### src/rtl/sf_pkg.sv
// Shared definitions for the combo-move path: move codes (also used by
// the injector), the controller serial word layout and scheduler states.
package sf_pkg;

    // Move codes presented on move_out. The low two bits of a real move
    // equal the index of the button that requested it.
    localparam logic [2:0] MOVE_DFP  = 3'b000;
    localparam logic [2:0] MOVE_DBK  = 3'b001;
    localparam logic [2:0] MOVE_BDFP = 3'b010;
    localparam logic [2:0] MOVE_FDFP = 3'b011;
    localparam logic [2:0] MOVE_NONE = 3'b100;

    // Controller serial word: bit n is the nth button shifted out after
    // ctrl_latch (1 = pressed in the injected stream).
    localparam int SER_A      = 0;
    localparam int SER_B      = 1;
    localparam int SER_SELECT = 2;
    localparam int SER_START  = 3;
    localparam int SER_UP     = 4;
    localparam int SER_DOWN   = 5;
    localparam int SER_LEFT   = 6;
    localparam int SER_RIGHT  = 7;

    // Scheduler state encodings
    localparam logic [1:0] ST_IDLE     = 2'b00;
    localparam logic [1:0] ST_ISSUE    = 2'b01;
    localparam logic [1:0] ST_RUN      = 2'b10;
    localparam logic [1:0] ST_COOLDOWN = 2'b11;

    function automatic logic [2:0] button_to_move(input logic [1:0] idx);
        return {1'b0, idx};
    endfunction

endpackage

### src/rtl/sync_debounce.sv
// One button input: 2-FF synchroniser followed by a stability counter.
//   clk_system  system clock
//   reset_n     async active-low reset (level resets to released = 1)
//   raw         asynchronous active-low button
//   level       debounced button level
//   press       one-cycle pulse on a debounced 1 -> 0 transition
module sync_debounce #(
    parameter int DEBOUNCE_CYCLES = 50000
) (
    input  logic clk_system,
    input  logic reset_n,
    input  logic raw,
    output logic level,
    output logic press
);

    localparam int CW = (DEBOUNCE_CYCLES > 1) ? $clog2(DEBOUNCE_CYCLES) : 1;
    localparam logic [CW-1:0] CNT_LAST = CW'(DEBOUNCE_CYCLES - 1);

    logic          sync_1;
    logic          sync_2;
    logic [CW-1:0] stable_cnt;

    always_ff @(posedge clk_system or negedge reset_n) begin
        if (!reset_n) begin
            sync_1     <= 1'b1;
            sync_2     <= 1'b1;
            level      <= 1'b1;
            stable_cnt <= '0;
            press      <= 1'b0;
        end else begin
            sync_1 <= raw;
            sync_2 <= sync_1;
            press  <= 1'b0;
            // stable_cnt counts consecutive samples that disagree with level
            if (sync_2 == level) begin
                stable_cnt <= '0;
            end else if (stable_cnt == CNT_LAST) begin
                level      <= sync_2;
                stable_cnt <= '0;
                press      <= level;   // old level 1 -> new level 0
            end else begin
                stable_cnt <= stable_cnt + 1'b1;
            end
        end
    end

endmodule

### src/rtl/move_scheduler.sv
// Debounces the four move buttons, queues presses round-robin into a FIFO
// and issues them one at a time to the injector with a frame cooldown.
//   clk_system, reset_n        clock, async active-low reset
//   move_select[3:0]           raw active-low buttons (dfp, dbk, bdfp, fdfp)
//   ctrl_latch                 async console latch, one pulse per frame
//   inj_busy, inj_done         injector accept level / completion pulse
//   move_out, move_valid       issued move request
//   queue_count                FIFO occupancy
//   overflow, timeout_err      sticky error flags
//   frame_count                free-running ctrl_latch edge count
//
// state    | meaning
// IDLE     | waiting for a queued move
// ISSUE    | request on move_out, waiting for inj_busy or frame timeout
// RUN      | injector executing the move
// COOLDOWN | counting frames before the next issue
module move_scheduler
    import sf_pkg::*;
#(
    parameter int FIFO_DEPTH      = 4,
    parameter int DEBOUNCE_CYCLES = 50000,
    parameter int COOLDOWN_FRAMES = 2,
    parameter int TIMEOUT_FRAMES  = 8
) (
    input  logic       clk_system,
    input  logic       reset_n,
    input  logic [3:0] move_select,
    input  logic       ctrl_latch,
    input  logic       inj_busy,
    input  logic       inj_done,
    output logic [2:0] move_out,
    output logic       move_valid,
    output logic [2:0] queue_count,
    output logic       overflow,
    output logic       timeout_err,
    output logic [7:0] frame_count
);

    localparam int         PW      = $clog2(FIFO_DEPTH);
    localparam logic [2:0] DEPTH_Q = 3'(FIFO_DEPTH);
    localparam logic [7:0] TO_LAST = 8'(TIMEOUT_FRAMES - 1);
    localparam logic [7:0] CD_LAST = 8'(COOLDOWN_FRAMES - 1);

    logic [3:0]    btn_level;
    logic [3:0]    btn_press;
    logic          latch_s1, latch_s2, latch_s3;
    logic          latch_rise;
    logic [3:0]    pend;
    logic [1:0]    rr_ptr;
    logic          grant_any;
    logic [1:0]    grant_idx;
    logic [3:0]    grant_vec;
    logic [2:0]    mem [FIFO_DEPTH];
    logic [PW-1:0] wr_ptr, rd_ptr;
    logic [2:0]    count;
    logic          full, push, pop;
    logic [1:0]    state;
    logic [7:0]    wait_cnt;

    for (genvar i = 0; i < 4; i++) begin : g_btn
        sync_debounce #(.DEBOUNCE_CYCLES(DEBOUNCE_CYCLES)) u_dbnc (
            .clk_system (clk_system),
            .reset_n    (reset_n),
            .raw        (move_select[i]),
            .level      (btn_level[i]),
            .press      (btn_press[i])
        );
    end

    always_ff @(posedge clk_system or negedge reset_n) begin
        if (!reset_n) begin
            latch_s1 <= 1'b0;
            latch_s2 <= 1'b0;
            latch_s3 <= 1'b0;
        end else begin
            latch_s1 <= ctrl_latch;
            latch_s2 <= latch_s1;
            latch_s3 <= latch_s2;
        end
    end

    assign latch_rise = latch_s2 & ~latch_s3;

    // Scan from the highest offset down so the lowest offset from rr_ptr wins.
    always_comb begin
        grant_any = 1'b0;
        grant_idx = rr_ptr;
        for (int k = 3; k >= 0; k--) begin
            if (pend[2'(rr_ptr + k)]) begin
                grant_any = 1'b1;
                grant_idx = 2'(rr_ptr + k);
            end
        end
    end

    assign grant_vec   = grant_any ? (4'b0001 << grant_idx) : 4'b0000;
    assign full        = (count == DEPTH_Q);
    assign pop         = (state == ST_IDLE) && (count != 3'd0);
    // A full FIFO still takes the push when the head leaves this cycle.
    assign push        = grant_any && (!full || pop);
    assign queue_count = count;

    always_ff @(posedge clk_system) begin
        if (push) mem[wr_ptr] <= button_to_move(grant_idx);
    end

    always_ff @(posedge clk_system or negedge reset_n) begin
        if (!reset_n) begin
            pend     <= 4'b0000;
            rr_ptr   <= 2'd0;
            wr_ptr   <= '0;
            rd_ptr   <= '0;
            count    <= 3'd0;
            overflow <= 1'b0;
        end else begin
            // press and level both change on the same edge; the gate only
            // ties a queued press to a button that currently reads pressed
            pend <= (pend & ~grant_vec) | (btn_press & ~btn_level);
            if (grant_any) rr_ptr <= grant_idx + 2'd1;
            if (push) wr_ptr <= wr_ptr + 1'b1;
            if (pop)  rd_ptr <= rd_ptr + 1'b1;
            if (push && !pop)      count <= count + 3'd1;
            else if (pop && !push) count <= count - 3'd1;
            if (grant_any && !push) overflow <= 1'b1;
        end
    end

    always_ff @(posedge clk_system or negedge reset_n) begin
        if (!reset_n) begin
            state       <= ST_IDLE;
            move_out    <= MOVE_NONE;
            move_valid  <= 1'b0;
            timeout_err <= 1'b0;
            wait_cnt    <= 8'd0;
            frame_count <= 8'd0;
        end else begin
            if (latch_rise) frame_count <= frame_count + 8'd1;
            case (state)
                ST_IDLE: begin
                    if (pop) begin
                        move_out   <= mem[rd_ptr];
                        move_valid <= 1'b1;
                        wait_cnt   <= 8'd0;
                        state      <= ST_ISSUE;
                    end
                end
                ST_ISSUE: begin
                    // an accept on the final timeout frame still wins
                    if (inj_busy) begin
                        move_valid <= 1'b0;
                        state      <= ST_RUN;
                    end else if (latch_rise) begin
                        if (wait_cnt == TO_LAST) begin
                            move_valid  <= 1'b0;
                            move_out    <= MOVE_NONE;
                            timeout_err <= 1'b1;
                            state       <= ST_IDLE;
                        end else begin
                            wait_cnt <= wait_cnt + 8'd1;
                        end
                    end
                end
                ST_RUN: begin
                    if (inj_done || !inj_busy) begin
                        move_out <= MOVE_NONE;
                        wait_cnt <= 8'd0;
                        state    <= ST_COOLDOWN;
                    end
                end
                ST_COOLDOWN: begin
                    if (COOLDOWN_FRAMES == 0) begin
                        state <= ST_IDLE;
                    end else if (latch_rise) begin
                        if (wait_cnt == CD_LAST) state <= ST_IDLE;
                        else                     wait_cnt <= wait_cnt + 8'd1;
                    end
                end
                default: state <= ST_IDLE;
            endcase
        end
    end

endmodule

### config.mk
export PLATFORM = ihp-sg13g2
export DESIGN_NAME = move_scheduler
export DESIGN_NICKNAME = d
export VERILOG_FILES = /design/src/rtl/sf_pkg.sv /design/src/rtl/sync_debounce.sv /design/src/rtl/move_scheduler.sv
export SDC_FILE = /design/constraint.sdc
export NUM_CORES = 1
export LEC_CHECK = 0
export ABC_AREA = 1
export ABC_CLOCK_PERIOD_IN_PS = 2080
export BUFFER_PORTS_ARGS = -buffer_cell sg13g2_buf_2
export CORE_ASPECT_RATIO = 1.2
export CORE_MARGIN = 17
export CORE_UTILIZATION = 40
export CTS_CLUSTER_DIAMETER = 50
export CTS_CLUSTER_SIZE = 4
export DETAILED_ROUTE_END_ITERATION = 8
export SLEW_MARGIN = 25
export SYNTH_ARGS = -nofsm -noshare
export SYNTH_HDL_FRONTEND = slang
export SYNTH_HIERARCHICAL = 1
export SYNTH_SLANG_ARGS = --single-unit
### constraint.sdc
create_clock -name clk_system -period 2.08 [get_ports clk_system]
set_input_delay 0.104 -clock clk_system [delete_from_list [all_inputs] [get_ports clk_system]]
set_output_delay 0.104 -clock clk_system [all_outputs]
set_load 0.1 [all_outputs]
======== After elaboration in Yosys (flattened, before gate mapping) ========
Memory sizes are Yosys's and may differ from the RTL's.
Index checks and enable logic that the tools add are counted.
cells by class
  add/sub/neg operators ................... 14
  $mul .................................... 0
  divide/modulo/power cells ............... 0
  $lt $le $gt $ge ......................... 4
  equal/unequal tests ..................... 25
  shift operators ......................... 1
  multiplexer cells ....................... 64
  bitwise gates (word level) .............. 12
  reduce and logical (&&, ||, !) cells .... 25
operators with widths
  cell                     number
  $mux W16                 8
  $add A16 B1 Y16 const B  4
  $eq A16 B16 Y1 const B   4
  $mux W8                  7
  $pmux W8 S4              1
  $mux W1                  22
  $mux W2                  11
  $mux W3                  7
  $ne A2 B2 Y1 const B     9
  $add A8 B1 Y8 const B    2
  $lt A2 B3 Y1 const B     4
  $reduce_and A6 Y1        2
  $pmux W3 S3              1
  $add A2 B1 Y2 const B    4
  $and A4 B4 Y4            2
  $bmux W1 S2              4
  $eq A8 B1 Y1 const B     1
  $eq A8 B3 Y1 const B     1
  $not A4 Y4               2
  $pmux W2 S4              1
  $reduce_and A2 Y1        4
  $reduce_and A4 Y1        2
  $reduce_and A7 Y1        1
  $ne A3 B3 Y1 const B     2
  other kinds (19)         39
word-level totals
  flip-flop bits (word level) ............. 120
  bits in latches ......................... 0
  memory bits (writable) .................. 8
  ROM bits ................................ 0
  bits of input ports ..................... 9
  output and inout port bits .............. 17
  word-level logic and storage cells ...... 181
  memories ................................ 1
memory list
  memory  depth  width  rd ports  clocked after Yosys merged registers in  write ports  RTL line              source
  mem     4      2      1         0                                        1            move_scheduler.sv:53  logic [2:0] mem [FIFO_DEPTH];

======== Logic depth before layout (Yosys ltp) ========
  depth after elaboration ................. 12
  mapped depth ............................ 14

======== Cells and area by module ========
Netlist, hierarchy kept.
modules (own cells, without submodules)
  module                               times used  cells an instance  area an instance (µm²)  sequential area each (µm²)
  sync_debounce (g_btn[0].u_dbnc ...)  3           95                 1,598.5                 979.8
  move_scheduler                       1           293                4,603.1                 2,351.5
  sync_debounce (g_btn[3].u_dbnc)      1           95                 1,623.9                 979.8

======== Worst setup path after synthesis ========
Ideal clock, no wire load.
  path kind ............................... reg-to-reg
  start ................................... reg count[1] (netlist: queue_count[1])
  end ..................................... reg wait_cnt[5]
  library setup time ...................... 0.127 ns
  data arrival time ....................... 1.255 ns
  required time ........................... 1.953 ns
  setup slack ............................. 0.698 ns
  cell stages (with the launch flop) ...... 10
  period minus slack after synthesis ...... 1.382 ns
  cells stage by stage .................... dfrbpq_1 nand2b_1 nor3_1 nor2_1 o21ai_1 nor2_1 nand2_2 inv_4 nand3b_1 o21ai_1
on the way
  cells in the longest elaborated chain, start to end .. 4
RTL lines
  element                             RTL line               source
  from (decl)                         move_scheduler.sv:55   logic [2:0] count;
  from (signal assigned)              move_scheduler.sv:122  if (push && !pop) count <= count + 3'd1;
  from (signal assigned)              move_scheduler.sv:123  else if (pop && !push) count <= count - 3'd1;
  $reduce_bool A3 Y1                  move_scheduler.sv:98   assign pop = (state == ST_IDLE) && (count != 3'd0);
  $logic_and A1 B1 Y1                 move_scheduler.sv:98
  $ne A2 B2 Y1 (no source line)       -
  $reduce_and A7 Y1 (no source line)  -
  to (signal assigned)                move_scheduler.sv:159  wait_cnt <= wait_cnt + 8'd1;
  to (signal assigned)                move_scheduler.sv:175  else wait_cnt <= wait_cnt + 8'd1;
  to (decl)                           move_scheduler.sv:58   logic [7:0] wait_cnt;
Every way passes these cells.
A chain may end at the register's enable or synchronous reset.

======== Final worst setup path ========
  start ................................... reg g_btn[3].u_dbnc.stable_cnt[0]
  end ..................................... reg g_btn[3].u_dbnc.stable_cnt[15]
on the way
  cells in the longest elaborated chain, start to end .. 3
RTL lines
  element                                                   RTL line                                  source
  from (decl)                                               sync_debounce.sv:22                       logic [CW-1:0] stable_cnt;
  from (signal assigned)                                    sync_debounce.sv:43                       stable_cnt <= stable_cnt + 1'b1;
  $add A16 B1 Y16 / $eq A16 B16 Y1 (equally long branches)  sync_debounce.sv:43, sync_debounce.sv:38
  $mux W16 *                                                sync_debounce.sv:38                       end else if (stable_cnt == CNT_LAST) begin
  $mux W16 *                                                sync_debounce.sv:36                       if (sync_2 == level) begin
Mark *: on every way between the ends. The rest lies on a longest branch, timed or not.

==> run_results.csv <==
group,metric,value,unit
outcome,run_status,"finished with violations",
outcome,failing_checks,"max-fanout violations",
floorplan,chipWidth,186,um
timing,worst-slew-pin-transition,383,ps
clock_network,root_buffer,"buf_8",
worst_setup_path,worst_setup_path_end_kind,"flop",
timing,setup_tns,0,ps
grt,grt_remaining_overflow,0,
worst_setup_path,crit_slowest_cell,"nand4_1",
clock_network,cts.sink_count,128,
clock_network,cts_tree,"done",
clock_network,postCtsSetupBuffers,0,
floorplan,coreArea,26900,um^2
detailed_routing,highest_layer,"Metal5",
power,vdd.ir_drop.worst,4940,uV
run,max_cap_viol_count,0,
detailed_routing,vias,4562,
cells_and_area,drive_gt1_frac,0.176,
timing,report.final.setup_viol,0,
detailed_routing,dr_wl_metal3,6430,um
worst_setup_path,start_point_of_the_critical_path,"g_btn[3].u_dbnc/stable_cnt[0]$_DFF_PN0_",
synthesis,yosys.cell_types.count,31,
floorplan,die_area,40000,um^2
placement,buffer_ports.inserted,25,
timing,hold_viol_final,0,
clock_network,insertion_delay,360,ps
clock_network,post_cts_clock_slew_at_the_launch_and_capture_registers_of_the_worst_setup_and_hold_paths,20,ps
floorplan,floorplan.die.height,216,um
clock_network,cts_max_path_buffers,3,
worst_setup_path,timing.rr.end,"g_btn[3].u_dbnc/stable_cnt[15]$_DFF_PN0_",
clock_network,number_of_buffers_added_by_the_clock_tree_synthesis_step,49,
grt,largest_net_degree_at_the_start_of_global_routing,17,
synthesis,synthesis.instances,673,
grt,grt_pass1_vias,4634,
cells_and_area,antenna-diode-count,0,
synthesis,synthesis.area_per_instance,16.4,um^2
floorplan,io_pins,26,
grt,grt_use_total,0.0551,
detailed_routing,routed-wl-metal4,387,um
worst_setup_path,cpPeakStageDelay,290,ps
synthesis,synth.yosys.seq_area_share,0.569,
detailed_routing,ant_nets,0,
cells_and_area,fill_cells,1544,
timing,final_max_slew_viol_count,0,
timing,timing.final.crit_share,0.722,
detailed_routing,detail_route.wirelength,15700,um
timing,setup_repair_after_global_routing_missed_its_margin,"no",
synthesis,yosys_warnings,7,
worst_setup_path,timing.critical_path.from_type,"flop",
placement,gp_congestion,0.460,
synthesis,synth_cell_area,11000,um^2
worst_setup_path,crit_path_max_fanout,7,
power,power_per_cell_area,572,nW/um^2
cells_and_area,areaGrowthSynthToFinish,17.9,%
worst_setup_path,timing.setup.critical_path_class,"reg2reg",
clock_network,cts_resized,0,
cells_and_area,fin_util,0.484,
clock_network,cts_htree_levels,5,
placement,post-dp-hpwl,11300,um
detailed_routing,dr_iter_0_viols,217,
worst_setup_path,r2r_setup_slack,580,ps
synthesis,ffs_latches_synth,128,
grt,wire_length_of_the_first_global_routing_pass,26500,um
floorplan,fp-row-count,47,
detailed_routing,viasPerCell,5.83,
floorplan,floorplan.initialDensity,0.410,
worst_hold_path,timing.hold.worst.class,"in2async",
worst_setup_path,r2r_cells,9,
worst_setup_path,capturing_instance_or_port_of_the_critical_path,"g_btn[3].u_dbnc/stable_cnt[15]$_DFF_PN0_",
worst_setup_path,critical_path.cell_chain,"nand2_2, nor3_2, nand4_1, nor3_2, nand3_1, nor3_2, nand2_2, nand2b_2, nor2b_2",
worst_setup_path,critical_path_required_time,2320,ps
grt,initial_antenna_violation_count,0,
worst_setup_path,cp_data_arrival_time,1740,ps
timing,maxClockFrequency,665,MHz
cells_and_area,layout.nets,793,
worst_setup_path,timing.rr.start,"g_btn[3].u_dbnc/stable_cnt[0]$_DFF_PN0_",
clock_network,ctsHoldBuffers,6,
detailed_routing,routedLengthmetal2,8840,um
detailed_routing,drt-pass1-iter-count,4,
floorplan,well_tap_count,0,
worst_setup_path,timing.critical_path.mode_cell,"nor3_2",
timing,timing.slew.headroom,0.847,
timing,fin_worst_skew,5.89,ps
power,power_leakage,948,nW
detailed_routing,post_dr_wirelength_cell,20.1,um
detailed_routing,drc,0,
timing,pins_over_their_fanout_limit,1,
timing,final_period_minus_worst_setup_slack,1500,ps
## how the worst min path moves through the flow
stage                     slack, ps                          endpoint                             start  cells after the start
after floorplan                 140                latch_s1$_DFF_PN0_                        ctrl_latch                      0
after global placement          180  g_btn[0].u_dbnc/sync_2$_DFF_PN1_  g_btn[0].u_dbnc/sync_1$_DFF_PN1_                      0
after detailed placement        180  g_btn[0].u_dbnc/sync_2$_DFF_PN1_  g_btn[0].u_dbnc/sync_1$_DFF_PN1_                      0
after CTS                       100  g_btn[3].u_dbnc/sync_2$_DFF_PN1_                           reset_n                      2
after global routing            110  g_btn[3].u_dbnc/sync_2$_DFF_PN1_                           reset_n                      2
final                           110  g_btn[3].u_dbnc/sync_2$_DFF_PN1_                           reset_n                      2
## synthesized netlist by cell type (all sizes together)
master / number / area (um^2)
a21o: 1 / 12.7
a21oi: 23 / 209
a22oi: 1 / 10.8
and2: 2 / 18.1
buf: 4 / 99.8
dfrbpq: 128 / 6270
inv: 98 / 553
mux2: 1 / 18.1
nand2: 107 / 860
nand2b: 14 / 149
nand3: 20 / 181
nand3b: 3 / 38.1
nand4: 9 / 98.0
nor2: 99 / 748
nor2b: 19 / 201
nor3: 87 / 913
nor4: 4 / 43.5
o21ai: 30 / 272
tiehi: 1 / 7.26
xnor2: 11 / 160
xor2: 11 / 160
## flip-flops by register name, indices dropped and copies added (netlist names)
signal,count
g_btn.u_dbnc/stable_cnt,64
frame_count,8
mem,8
wait_cnt,8
g_btn.u_dbnc/level,4
g_btn.u_dbnc/press,4
g_btn.u_dbnc/sync_1,4
g_btn.u_dbnc/sync_2,4
pend,4
move_out,3
queue_count,3
rd_ptr,2
rr_ptr,2
state,2
wr_ptr,2
latch_s1,1
latch_s2,1
latch_s3,1
move_valid,1
overflow,1
timeout_err,1
## cell type report
| class | count | area [um^2] | area share |
|---|---|---|---|
| Timing Repair Buffer | 57 | 515 | 0.0397 |
| Clock buffer | 49 | 1500 | 0.116 |
| Multi-Input combinational cell | 442 | 4090 | 0.315 |
| Sequential cell | 128 | 6270 | 0.483 |
| Tie cell | 8 | 58.1 | 0.00447 |
| Inverter | 98 | 553 | 0.0426 |
## critical path, delay by kind of cell (launching register included)
family / cells / cell delay (ps)
flip-flops: 1 / 200
AND/OR/NAND/NOR: 9 / 1180
## layer usage
layer | track usage | up-vias
Metal1 | - | 2482
Metal2 | 0.144 | 2008
Metal3 | 0.0832 | 69
Metal4 | 0 | 3
Metal5 | 0 | -
## report_power, final
group	internal (mW)	switching (mW)	total (mW)
Clock	2.27	0.886	3.16
Sequential	3.52	0.0670	3.59
Combinational	0.201	0.484	0.686
## stage by stage
| stage | std cells | hold slack, ps | cell area (um^2) | worst slack [ps] | power [mW] |
|---|---|---|---|---|---|
| 4_1_cts | 782 | 101 | 13000 | 580 | 7.49 |
| 6_report | 782 | 108 | 13000 | 577 | 7.43 |
| 2_1_floorplan | 680 | 136 | 11100 | 698 | 4.13 |
| 5_1_grt | 782 | 106 | 13000 | 420 | 7.67 |
| 3_5_place_dp | 727 | 184 | 11400 | 604 | 4.29 |
| 3_3_place_gp | 727 | 184 | 11400 | 663 | 4.28 |
## cell families (layout without fill, tap and decap cells)
logic type,Yosys count,count (layout),synth area share
AOI/OAI and AO/OA,55,55,0.0458
xor gates and xnor gates,22,22,0.0290
buffers and inverters,102,204,0.0593
DFF,128,128,0.569
muxes,1,1,0.00165
other,1,8,0.000658
and+or+nand+nor,364,364,0.295
## placed cells by master, fill, tap and decap left out, types with 17 or more instances in the layout
cell / count
buf_1: 25
inv_1: 95
nor3_2: 17
dfrbpq_1: 128
nand2_2: 23
nor2_1: 91
buf_2: 26
o21ai_1: 30
nand3_1: 20
nor3_1: 70
nand2_1: 84
a21oi_1: 23
buf_8: 33
Power figures use the tool's default switching activity.
